### config.mk
export PLATFORM = asap7
export DESIGN_NAME = cnn_layer_sequencer
export DESIGN_NICKNAME = d
export VERILOG_FILES = /design/src/rtl/cnn_layer_sequencer.sv
export SDC_FILE = /design/constraint.sdc
export NUM_CORES = 1
export LEC_CHECK = 0
export ABC_CLOCK_PERIOD_IN_PS = 680
export BUFFER_PORTS_ARGS = -buffer_cell BUFx4_ASAP7_75t_R
export CAP_MARGIN = 5
export CORE_MARGIN = 1.5
export CORE_UTILIZATION = 37
export CORNER = TC
export DETAILED_ROUTE_END_ITERATION = 10
export PLACE_DENSITY_LB_ADDON = 0.15
export SLEW_MARGIN = 25
export SYNTH_ARGS = -nofsm -noshare
export SYNTH_HDL_FRONTEND = slang
export SYNTH_SLANG_ARGS = --single-unit
### constraint.sdc
# times in ps, capacitances in fF
create_clock -name clk -period 680 [get_ports clk]
set_input_delay 34 -clock clk [delete_from_list [all_inputs] [get_ports clk]]
set_output_delay 34 -clock clk [all_outputs]
set_load 1 [all_outputs]
### src/rtl/cnn_layer_sequencer.sv
// Walks the fixed three-layer conv schedule, issuing filter load, bias load and compute per filter.
// Owns per-layer configuration (bases, input size, pool flag, global filter number) for the DMA and engine.
module cnn_layer_sequencer #(
  parameter logic [15:0] IMG_BASE    = 16'd0,
  parameter logic [15:0] BUF_A       = 16'd2048,
  parameter logic [15:0] BUF_B       = 16'd4096,
  parameter logic [15:0] RESULT_BASE = 16'd6144
) (
  input  logic        clk,
  input  logic        reset,
  input  logic        start,
  output logic        finish,
  output logic        busy,
  output logic [1:0]  layer_idx,
  output logic        dma_start,
  output logic [1:0]  dma_op,
  output logic [15:0] dma_filter_number,
  input  logic        dma_finish,
  output logic        eng_start,
  output logic [15:0] eng_in_base,
  output logic [15:0] eng_out_base,
  output logic [5:0]  eng_in_size,
  output logic        eng_pool,
  input  logic        eng_done
);

  typedef enum logic [3:0] {
    S_IDLE, S_LOAD_FILT, S_WAIT_FILT, S_LOAD_BIAS, S_WAIT_BIAS,
    S_RUN, S_WAIT_RUN, S_NEXT, S_DONE
  } state_t;

  state_t      r_state, w_next;
  logic [1:0]  r_layer;
  logic [6:0]  r_f_local;
  logic [7:0]  r_global;
  logic [15:0] r_in_base, r_out_base;
  logic [5:0]  r_in_size;
  logic        r_pool;
  logic [1:0]  r_dma_op;
  logic        w_last_filt;
  logic [15:0] w_stride;

  always_comb begin
    w_last_filt = 1'b0;
    w_stride    = 16'd1;
    case (r_layer)
      2'd0: begin w_last_filt = (r_f_local == 7'd5);   w_stride = 16'd196; end
      2'd1: begin w_last_filt = (r_f_local == 7'd15);  w_stride = 16'd25;  end
      default: begin w_last_filt = (r_f_local == 7'd119); w_stride = 16'd1; end
    endcase
  end

  always_ff @(posedge clk or negedge reset) begin
    if (!reset) r_state <= S_IDLE;
    else        r_state <= w_next;
  end

  always_comb begin
    w_next = r_state;
    case (r_state)
      S_IDLE:      if (start) w_next = S_LOAD_FILT;
      S_LOAD_FILT: w_next = S_WAIT_FILT;
      S_WAIT_FILT: if (dma_finish) w_next = S_LOAD_BIAS;
      S_LOAD_BIAS: w_next = S_WAIT_BIAS;
      S_WAIT_BIAS: if (dma_finish) w_next = S_RUN;
      S_RUN:       w_next = S_WAIT_RUN;
      S_WAIT_RUN:  if (eng_done) w_next = S_NEXT;
      S_NEXT:      w_next = (w_last_filt && r_layer == 2'd2) ? S_DONE : S_LOAD_FILT;
      S_DONE:      w_next = S_IDLE;
      default:     w_next = S_IDLE;
    endcase
  end

  // Counters and config change only at run start and in NEXT, so they hold for a whole filter.
  always_ff @(posedge clk or negedge reset) begin
    if (!reset) begin
      r_layer    <= 2'd0;
      r_f_local  <= 7'd0;
      r_global   <= 8'd0;
      r_in_base  <= IMG_BASE;
      r_out_base <= BUF_A;
      r_in_size  <= 6'd32;
      r_pool     <= 1'b0;
      r_dma_op   <= 2'b00;
    end else begin
      if (w_next == S_LOAD_FILT)      r_dma_op <= 2'b10;
      else if (w_next == S_LOAD_BIAS) r_dma_op <= 2'b11;

      if (r_state == S_IDLE && start) begin
        r_layer    <= 2'd0;
        r_f_local  <= 7'd0;
        r_global   <= 8'd0;
        r_in_base  <= IMG_BASE;
        r_out_base <= BUF_A;
        r_in_size  <= 6'd32;
        r_pool     <= 1'b1;
      end else if (r_state == S_NEXT && !(w_last_filt && r_layer == 2'd2)) begin
        r_global <= r_global + 8'd1;
        if (w_last_filt) begin
          r_layer   <= r_layer + 2'd1;
          r_f_local <= 7'd0;
          if (r_layer == 2'd0) begin
            r_in_base  <= BUF_A;
            r_out_base <= BUF_B;
            r_in_size  <= 6'd14;
            r_pool     <= 1'b1;
          end else begin
            r_in_base  <= BUF_B;
            r_out_base <= RESULT_BASE;
            r_in_size  <= 6'd5;
            r_pool     <= 1'b0;
          end
        end else begin
          r_f_local  <= r_f_local + 7'd1;
          r_out_base <= r_out_base + w_stride;
        end
      end
    end
  end

  assign busy              = (r_state != S_IDLE);
  assign finish            = (r_state == S_DONE);
  assign dma_start         = (r_state == S_LOAD_FILT) || (r_state == S_LOAD_BIAS);
  assign eng_start         = (r_state == S_RUN);
  assign dma_op            = r_dma_op;
  assign dma_filter_number = {8'd0, r_global};
  assign layer_idx         = r_layer;
  assign eng_in_base       = r_in_base;
  assign eng_out_base      = r_out_base;
  assign eng_in_size       = r_in_size;
  assign eng_pool          = r_pool;

endmodule

==> flow_summary.json, run 1 <==
{
  "outcome": "complete, no violations",
  "maxSlewHeadroom_pct": 44.9,
  "wl_m3_um": 417,
  "finalHoldViolations": 0,
  "finalMaxSlewViolations": 0,
  "wl_per_cell_um": 1.85,
  "postLayoutCoreUtil_pct": 45.3,
  "grt-ovfl-total": 0,
  "numClockSinks": 44,
  "finalCritPeriodShare_pct": 59.6,
  "ys_seq_area_share_pct": 40.7,
  "fin_setup_tns_ps": 0,
  "vias": 2968,
  "synth_top_area_share_pct": 40.7,
  "leakage_nw": 37.2,
  "start_util_pct": 38.2,
  "grt_pass1_vias": 2790,
  "wl_m4_um": 61,
  "post-dp-hpwl_um": 634,
  "drc": 0,
  "viasPerCell": 6.33,
  "grt_pass1_wl_um": 1380,
  "cts-resized-gates": 0,
  "hp-class": "input pin to async pin",
  "yosys-top-cells-area": "DFFASRHQNx1, AO21x1, BUFx2",
  "cts_buffer_depth": 2,
  "grt_setup_unrepaired": "false",
  "hold_buffers": 1,
  "yosys.cell_types.count": 34,
  "antenna_cells": 0,
  "post-route-min-period_ps": 405,
  "area_growth_pct": 18.7,
  "die_w_um": 13.5,
  "power_density_nw_per_um2": 6690,
  "startpoint_type": "flop",
  "cts-htree-levels": 2,
  "path_clk_slew_ps": 39,
  "fmax_ghz": 2.47,
  "total_power_mw": 0.326,
  "clk_latency_ps": 56,
  "top_level_ports": 68,
  "dr.pass1.iters": 2,
  "cts_buffers": 5,
  "die_h_um": 13.5,
  "critPathKind": "flop to flop",
  "synth.ff_latch_count": 44,
  "wl_m2_um": 356,
  "ir_worst_vdd_v": 0.00215,
  "core_um2": 107,
  "cp.arrival_ps": 446,
  "layout-drive-gt1-share_pct": 28.0,
  "cts_setup_buffers": 0,
  "yosysTopAreaCell": "DFFASRHQNx1",
  "port-buffer-count": 44,
  "nNetsFinal": 398,
  "worst_slew_pin_slew_ps": 176,
  "path_max_fanout": 28,
  "setup_viol": 0,
  "antenna_left": 0,
  "dieArea_um2": 183,
  "drt_iter0_markers": 109,
  "placementRows": 38,
  "syn_area_um2": 41.0,
  "syn_avg_cell_area_um2": 0.132,
  "synthFlopType": "DFFASRHQNx1",
  "cp.required_ps": 721,
  "clockRootBuffer": "BUFx2",
  "grt_usage_pct": 5.82,
  "tritoncts": "done",
  "drv_cap": 0,
  "synthArstFlopShare_pct": 100,
  "grt_max_degree": 45,
  "routabilityCongestion": 0.530,
  "wl_um": 869,
  "routed.top_layer": "M5",
  "syn-instance-count": 311,
  "skew_ps": 5.99,
  "ys_warn_count": 1,
  "endpoint_kind": "flop"
}
-- layout by cell type (no fill, tap or decap), types with 5 or more instances in the layout --
master and instances:
OR3x1 10, AND2x2 19, OR5x1 5, OR2x2 6
TIELOx1 23, OR4x1 5, INVx1 44, DFFASRHQNx1 44
AO21x1 31, OA21x2 8, XNOR2x2 11, NOR2x1 6
OAI21x1 11, TIEHIx1 44, BUFx4 44, AND3x1 19
AND4x1 10, BUFx2 7, NAND2x1 15
-- state kept, by name, summed over array words and instances (netlist names) --
| signal | cells |
|---|---|
| dma_op | 2 |
| eng_in_size | 4 |
| eng_out_base | 16 |
| eng_pool | 1 |
| layer_idx | 2 |
| r_f_local | 7 |
| r_global | 8 |
| r_state | 4 |
-- cell families (layout without fill, tap and decap cells) --
| group | Yosys count | after routing | share of synthesized area, % |
|---|---|---|---|
| AND/OR/NAND/NOR | 97 | 97 | 21.9 |
| AO/OA/AOI/OAI | 74 | 74 | 20.5 |
| buffers and inverters | 80 | 97 | 11.2 |
| flip-flops | 44 | 44 | 40.7 |
| XOR/XNOR | 14 | 14 | 5.47 |
| other | 2 | 67 | 0.213 |
-- metrics by stage --
step | worst slack (ps) | cells | instance area (um^2) | hold WS [ps]
2_1_floorplan | 372 | 376 | 43.9 | 7.33
3_3_place_gp | 296 | 461 | 48.0 | 60.6
3_5_place_dp | 288 | 461 | 48.0 | 60.5
4_1_cts | 282 | 469 | 48.7 | 6.31
5_1_grt | 261 | 469 | 48.7 | 5.96
6_report | 275 | 469 | 48.7 | 7.56
-- critical path: stages, from the launching register on --
cell	delay (ps)
DFFASRHQNx1	108
AND4x1	44
AO21x1	31
AO31x2	67
NAND2x1	51
OA211x2	64
NOR2x1	12
-- synthesized netlist by cell type (3+ instances only) --
master	instances
AND2x2	19
AND3x1	19
AND4x1	10
AO21x1	31
AO32x1	3
AOI211x1	3
BUFx2	31
BUFx3	4
DFFASRHQNx1	44
INVx1	44
NAND2x1	15
NOR2x1	6
OA211x2	3
OA21x2	8
OA31x2	3
OAI21x1	11
OR2x2	6
OR3x1	10
OR4x1	5
OR5x1	5
XNOR2x2	11
XOR2x2	3
-- path summary, 6_finish.rpt --
check                                              start  slack [ps]  depth (start not counted)                      endpoint
worst max-delay path            layer_idx[1]$_DFFE_PN0P_         275                          6       r_global[4]$_DFFE_PN0P_
worst min-delay path                               reset           8                          2  eng_out_base[15]$_DFFE_PN0P_
worst max register to register  layer_idx[1]$_DFFE_PN0P_         275                          6       r_global[4]$_DFFE_PN0P_
worst min register to register      eng_pool$_DFFE_PN0P_          59                          1          eng_pool$_DFFE_PN0P_
max in group asynchronous                          reset         616                          2    eng_in_size[5]$_DFFE_PN1P_
min in group clk                                   start          20                          3    eng_in_size[5]$_DFFE_PN1P_
-- final cells by class --
| type | count | area [um^2] |
|---|---|---|
| Inverter | 45 | 1.98 |
| Fill cell | 601 | 58.8 |
| Tap cell | 76 | 2.22 |
| Timing Repair Buffer | 45 | 4.56 |
| Tie cell | 67 | 2.93 |
| Clock buffer | 7 | 0.642 |
| Sequential cell | 44 | 16.7 |
| Multi-Input combinational cell | 185 | 19.7 |
-- routing by layer --
layer	vias up	track usage (%)
M2	1662	13.1
M3	142	11.6
M7	-	0
M5	0	1.95
M4	42	1.81
M1	1122	-
M6	0	0
-- where the power goes --
group	total, mW	switching, mW	internal, mW
clock network	0.0394	0.0243	0.0151
logic	0.170	0.0772	0.0932
registers	0.116	0.0273	0.0887
(Power assumes the default switching activity.)
==> inputs of run 2 (changes only) <==
- ABC_CLOCK_PERIOD_IN_PS: 680 -> 390
- clock period: 680 -> 390 ps (I/O delays scaled with it)
==> run 2 against run 1 <==
Effect of this change:
- register-to-register slack got worse by 240 ps
- first-iteration DRC count shrank 22%
- worst hold slack gained 0.13 ps
- power is 77% higher
- routed wire length up 1.0%
- sequential share of layout area decreased by 0.67 points
- die area did not move
- setup slack got worse by 240 ps
- clock skew decreased by 0.17 ps
- highest routed layer unchanged
==> flow_summary.json, run 2 (same netlist as run 1, synthesis figures left out) <==
{
  "outcome": "complete, no violations",
  "cts_setup_buffers": 0,
  "viasPerCell": 6.27,
  "worst_slew_pin_slew_ps": 193,
  "fmax_ghz": 2.81,
  "routabilityCongestion": 0.515,
  "wl_m4_um": 56,
  "grt_pass1_vias": 2771,
  "wl_um": 878,
  "path_delay_family": "simple AND/OR/NAND/NOR gates",
  "core_um2": 107,
  "antenna_left": 0,
  "finalCritPeriodShare_pct": 91.1,
  "area_growth_pct": 21.0,
  "top_level_ports": 68,
  "leakage_nw": 38.9,
  "critPathBufInv": 0,
  "dr.pass1.iters": 2,
  "endpoint_kind": "flop",
  "fin_setup_tns_ps": 0,
  "drt_iter0_markers": 85,
  "numClockSinks": 44,
  "grt_setup_unrepaired": "false",
  "nFillCells": 602,
  "wl_m2_um": 366,
  "critPathKind": "flop to flop",
  "clk_latency_ps": 56,
  "layout-drive-gt1-share_pct": 30.1,
  "path_clk_slew_ps": 41,
  "vias": 3017,
  "finalMaxSlewViolations": 0,
  "ir_worst_vdd_v": 0.00345,
  "die_h_um": 13.5,
  "cp.required_ps": 431,
  "die_w_um": 13.5,
  "drc": 0,
  "reg2reg_from": "r_state[1]$_DFF_PN0_",
  "clockRootBuffer": "BUFx2",
  "design_area_um2": 49.7,
  "dieArea_um2": 183,
  "port-buffer-count": 44,
  "path_depth": 5,
  "cts_buffer_depth": 2,
  "nNetsFinal": 409,
  "tritoncts": "done",
  "hp-start": "start",
  "grt_usage_pct": 5.92,
  "path_max_fanout": 28,
  "wl_m3_um": 425,
  "grt_pass1_wl_um": 1390,
  "wl_per_cell_um": 1.83,
  "startpoint_type": "flop",
  "crit_chain": "OR4x1 -> AO31x2 -> NAND2x1 -> AO21x1 -> AND3x1",
  "maxSlewHeadroom_pct": 39.7,
  "placementRows": 38,
  "worstSetupStartpoint": "r_state[1]$_DFF_PN0_",
  "antenna_cells": 0,
  "skew_ps": 5.83,
  "hp-class": "input pin to flop",
  "final_cell_mix": "INVx1, DFFASRHQNx1, TIEHIx1, BUFx4, AO21x1",
  "drv_cap": 0,
  "cts_buffers": 5,
  "cp.arrival_ps": 396,
  "finalHoldViolations": 0,
  "total_power_mw": 0.576,
  "postPlaceCellArea_um2": 48.6,
  "critical-path-slowest-cell": "DFFASRHQNx1",
  "cts-htree-levels": 2,
  "start_util_pct": 38.2,
  "min_path_cells": 3,
  "setup_viol": 0,
  "cpPeakStageDelay_ps": 95,
  "grt-ovfl-total": 0,
  "post-dp-hpwl_um": 659,
  "largest_reg_flops": 16,
  "grt_max_degree": 43,
  "post-route-min-period_ps": 355,
  "worstRegToRegCells": 5,
  "power_density_nw_per_um2": 11600
}
## run 2: cell count changes in the layout (fill, tap and decap cells not counted), sizes merged
| cell | change |
|---|---|
| BUF | +11 |
| INV | +1 |
## run 2: final cells by class
cell class              count  area (um^2)  share of cell area, %
clock buffers               7        0.642                   1.29
flip-flops and latches     44         16.7                   33.6
inverters                  45         1.98                   3.99
tie cells                  67         2.93                   5.90
well taps                  76         2.22                   4.46
repair buffers             56         5.47                   11.0
multi-input cells         185         19.7                   39.6
clock inverters             1       0.0729                  0.147
## run 2: final timing paths
path	to	slack [ps]
setup / recovery	eng_out_base[0]$_DFFE_PN0P_	35
hold / removal	eng_in_size[5]$_DFFE_PN1P_	8
setup reg to reg	eng_out_base[0]$_DFFE_PN0P_	35
hold reg to reg	eng_pool$_DFFE_PN0P_	60
max in group asynchronous	eng_out_base[0]$_DFFE_PN0P_	285
min in group asynchronous	eng_out_base[11]$_DFFE_PN1P_	15
## run 2: where the power goes
| part | internal [mW] | switching, mW |
|---|---|---|
| sequential | 0.155 | 0.0454 |
| clock | 0.0273 | 0.0437 |
| combinational | 0.167 | 0.138 |
## run 2: metrics by stage
stage | hold slack, ps | utilization (%) | instances | setup slack (ps)
floorplan | -7.17 | - | 376 | 82.2
global placement | 46.0 | 45.2 | 468 | 46.1
detailed placement | 45.0 | 45.2 | 468 | 39.7
CTS | 4.97 | 46.2 | 481 | 33.1
global route | 4.32 | 46.2 | 481 | 20.1
finish | 7.69 | 46.2 | 481 | 34.7
## run 2: repair_timing
item,in CTS,in global routing
hold buffers,5,0
resized for setup,0,0
endpoints found under the hold margin,44,0
## run 2: metal layers
metal / global-route usage (%) / part of all wire (%) / vias to the layer above
M6: 0 / 0 / 0
M7: 0 / 0 / -
M3: 12.1 / 48 / 169
M2: 13.2 / 42 / 1657
M1: - / - / 1145
M5: 1.71 / 3.4 / 0
M4: 1.73 / 6.4 / 46
## run 2: worst reg2reg max path, stage delays in order, from the launching register on
cell         delay (ps)
DFFASRHQNx1          95
OR4x1                56
AO31x2               61
NAND2x1              71
AO21x1               33
AND3x1               24
==> inputs of run 3 (changes only) <==
- RECOVER_POWER: not set -> 100
==> run 3 against run 2 <==
Effect of this change:
- clock power down 0.7%
- combinational power about the same
- sequential share of layout area about the same
- via count about the same
- critical path depth unchanged
- final area down 0.15%
- global-route usage unchanged
- flip-flop and latch count unchanged
- clock skew down 0.17 ps
- utilization down 0.068 points
- register-to-register slack about the same
- setup slack worse by 1.4 ps
- critical endpoint unchanged
==> flow_summary.json, run 3 (same netlist as run 1, synthesis figures left out) <==
{
  "finalMaxSlewViolations": 0,
  "hold_end": "eng_in_size[5]$_DFFE_PN1P_",
  "outcome": "complete, no violations",
  "fin_setup_tns_ps": 0,
  "wl_m3_um": 425,
  "nNetsFinal": 409,
  "clockRootBuffer": "BUFx2",
  "min_path_cells": 3,
  "tritoncts": "done",
  "antenna_cells": 0,
  "whs_ps": 7.52,
  "worstRegToRegCells": 5,
  "cts_buffers": 5,
  "wl_per_cell_um": 1.82,
  "area_growth_pct": 20.9,
  "grt_pass1_vias": 2771,
  "grt_pass1_wl_um": 1390,
  "finalCritPeriodShare_pct": 91.5,
  "worst_slew_pin_slew_ps": 193,
  "largest_reg_flops": 16,
  "design_area_um2": 49.6,
  "power_density_nw_per_um2": 11600,
  "viasPerCell": 6.28,
  "grt_usage_pct": 5.92,
  "startpoint_type": "flop",
  "die_w_um": 13.5,
  "postPlaceCellArea_um2": 48.6,
  "fmax_ghz": 2.80,
  "wl_m2_um": 359,
  "wl_um": 876,
  "dr.pass1.iters": 3,
  "skew_ps": 5.66,
  "cts_setup_buffers": 0,
  "cts-htree-levels": 2,
  "drc": 0,
  "critPathKind": "flop to flop",
  "crit_chain": "OR4x1 -> AO31x2 -> NAND2x1 -> AO21x1 -> AND3x1",
  "drt_iter0_markers": 87,
  "cts-resized-gates": 0,
  "reg2reg_from": "r_state[1]$_DFF_PN0_",
  "cpPeakStageDelay_ps": 95,
  "postLayoutCoreUtil_pct": 46.1,
  "routed.top_layer": "M5",
  "cp.arrival_ps": 396,
  "antenna_left": 0,
  "vias": 3019,
  "layout-drive-gt1-share_pct": 29.9,
  "finalHoldViolations": 0,
  "final_cell_mix": "INVx1, DFFASRHQNx1, TIEHIx1, BUFx4, AO21x1",
  "numClockSinks": 44,
  "maxSlewHeadroom_pct": 39.7,
  "grt_max_degree": 43,
  "setup_viol": 0,
  "critical-path-slowest-cell": "DFFASRHQNx1",
  "path_clk_slew_ps": 41,
  "routabilityCongestion": 0.515,
  "hp-class": "input pin to flop",
  "dp_cells": 468,
  "post-route-min-period_ps": 357,
  "post-dp-hpwl_um": 659,
  "grt_setup_unrepaired": "false",
  "endpoint_kind": "flop",
  "port-buffer-count": 44,
  "cts_buffer_depth": 2,
  "die_h_um": 13.5,
  "r2r-end": "eng_out_base[0]$_DFFE_PN0P_",
  "wl_m4_um": 61,
  "start_util_pct": 38.2,
  "stdcell_count": 481,
  "drv_cap": 0,
  "placementRows": 38,
  "top_level_ports": 68,
  "r2r_setup_slack_ps": 33,
  "ir_worst_vdd_v": 0.00344,
  "leakage_nw": 38.6,
  "hp-start": "start",
  "clk_latency_ps": 56,
  "cp.required_ps": 430,
  "path_max_fanout": 28,
  "dieArea_um2": 183,
  "core_um2": 107,
  "grt-ovfl-total": 0,
  "path_delay_family": "simple AND/OR/NAND/NOR gates",
  "critPathBufInv": 0
}
-- run 3: worst max path at each step --
stage | start | endpoint | slack (ps) | cells past startpoint
3_5_place_dp | r_f_local[4]$_DFFE_PN0P_ | r_global[4]$_DFFE_PN0P_ | 40 | 6
5_1_grt | r_state[1]$_DFF_PN0_ | eng_out_base[0]$_DFFE_PN0P_ | 20 | 5
4_1_cts | r_state[1]$_DFF_PN0_ | r_f_local[1]$_DFFE_PN0P_ | 33 | 5
3_3_place_gp | r_f_local[4]$_DFFE_PN0P_ | r_global[4]$_DFFE_PN0P_ | 46 | 6
6_report | r_state[1]$_DFF_PN0_ | eng_out_base[0]$_DFFE_PN0P_ | 33 | 5
2_1_floorplan | eng_out_base[2]$_DFFE_PN0P_ | eng_out_base[13]$_DFFE_PN0P_ | 82 | 6
-- run 3: worst min-delay path, cell delays in order --
cell    delay, ps
BUFx4          23
AND2x2         23
AO21x1         18
-- run 3: power breakdown --
| part | switching (mW) | internal (mW) |
|---|---|---|
| clock | 0.0432 | 0.0273 |
| sequential | 0.0454 | 0.155 |
| combinational | 0.138 | 0.166 |
| total | 0.226 | 0.348 |
-- run 3: stage by stage --
| stage | total power, mW | setup slack, ps |
|---|---|---|
| global route | 0.602 | 19.9 |
| detailed placement | 0.511 | 39.7 |
| global placement | 0.509 | 46.1 |
| CTS | 0.581 | 33.1 |
| finish | 0.574 | 33.3 |
| floorplan | 0.430 | 82.2 |
-- run 3: layout make-up --
| class | instances | area [um^2] |
|---|---|---|
| Tie cell | 67 | 2.93 |
| Fill cell | 604 | 57.9 |
| Sequential cell | 44 | 16.7 |
| Tap cell | 76 | 2.22 |
| Timing Repair Buffer | 56 | 5.41 |
| Multi-Input combinational cell | 185 | 19.7 |
| Inverter | 45 | 1.98 |
| Clock buffer | 7 | 0.642 |
| Clock inverter | 1 | 0.0729 |
-- run 3: layer usage --
layer / vias to the layer above / track usage, %
M2: 1649 / 13.2
M7: - / 0
M1: 1145 / -
M5: 0 / 1.71
M4: 44 / 1.73
M3: 181 / 12.1
M6: 0 / 0
-- run 3: repair_timing --
item | in CTS | in global routing
setup endpoints to repair | 0 | 0
hold endpoints to repair | 44 | 0
hold buffers | 5 | 0
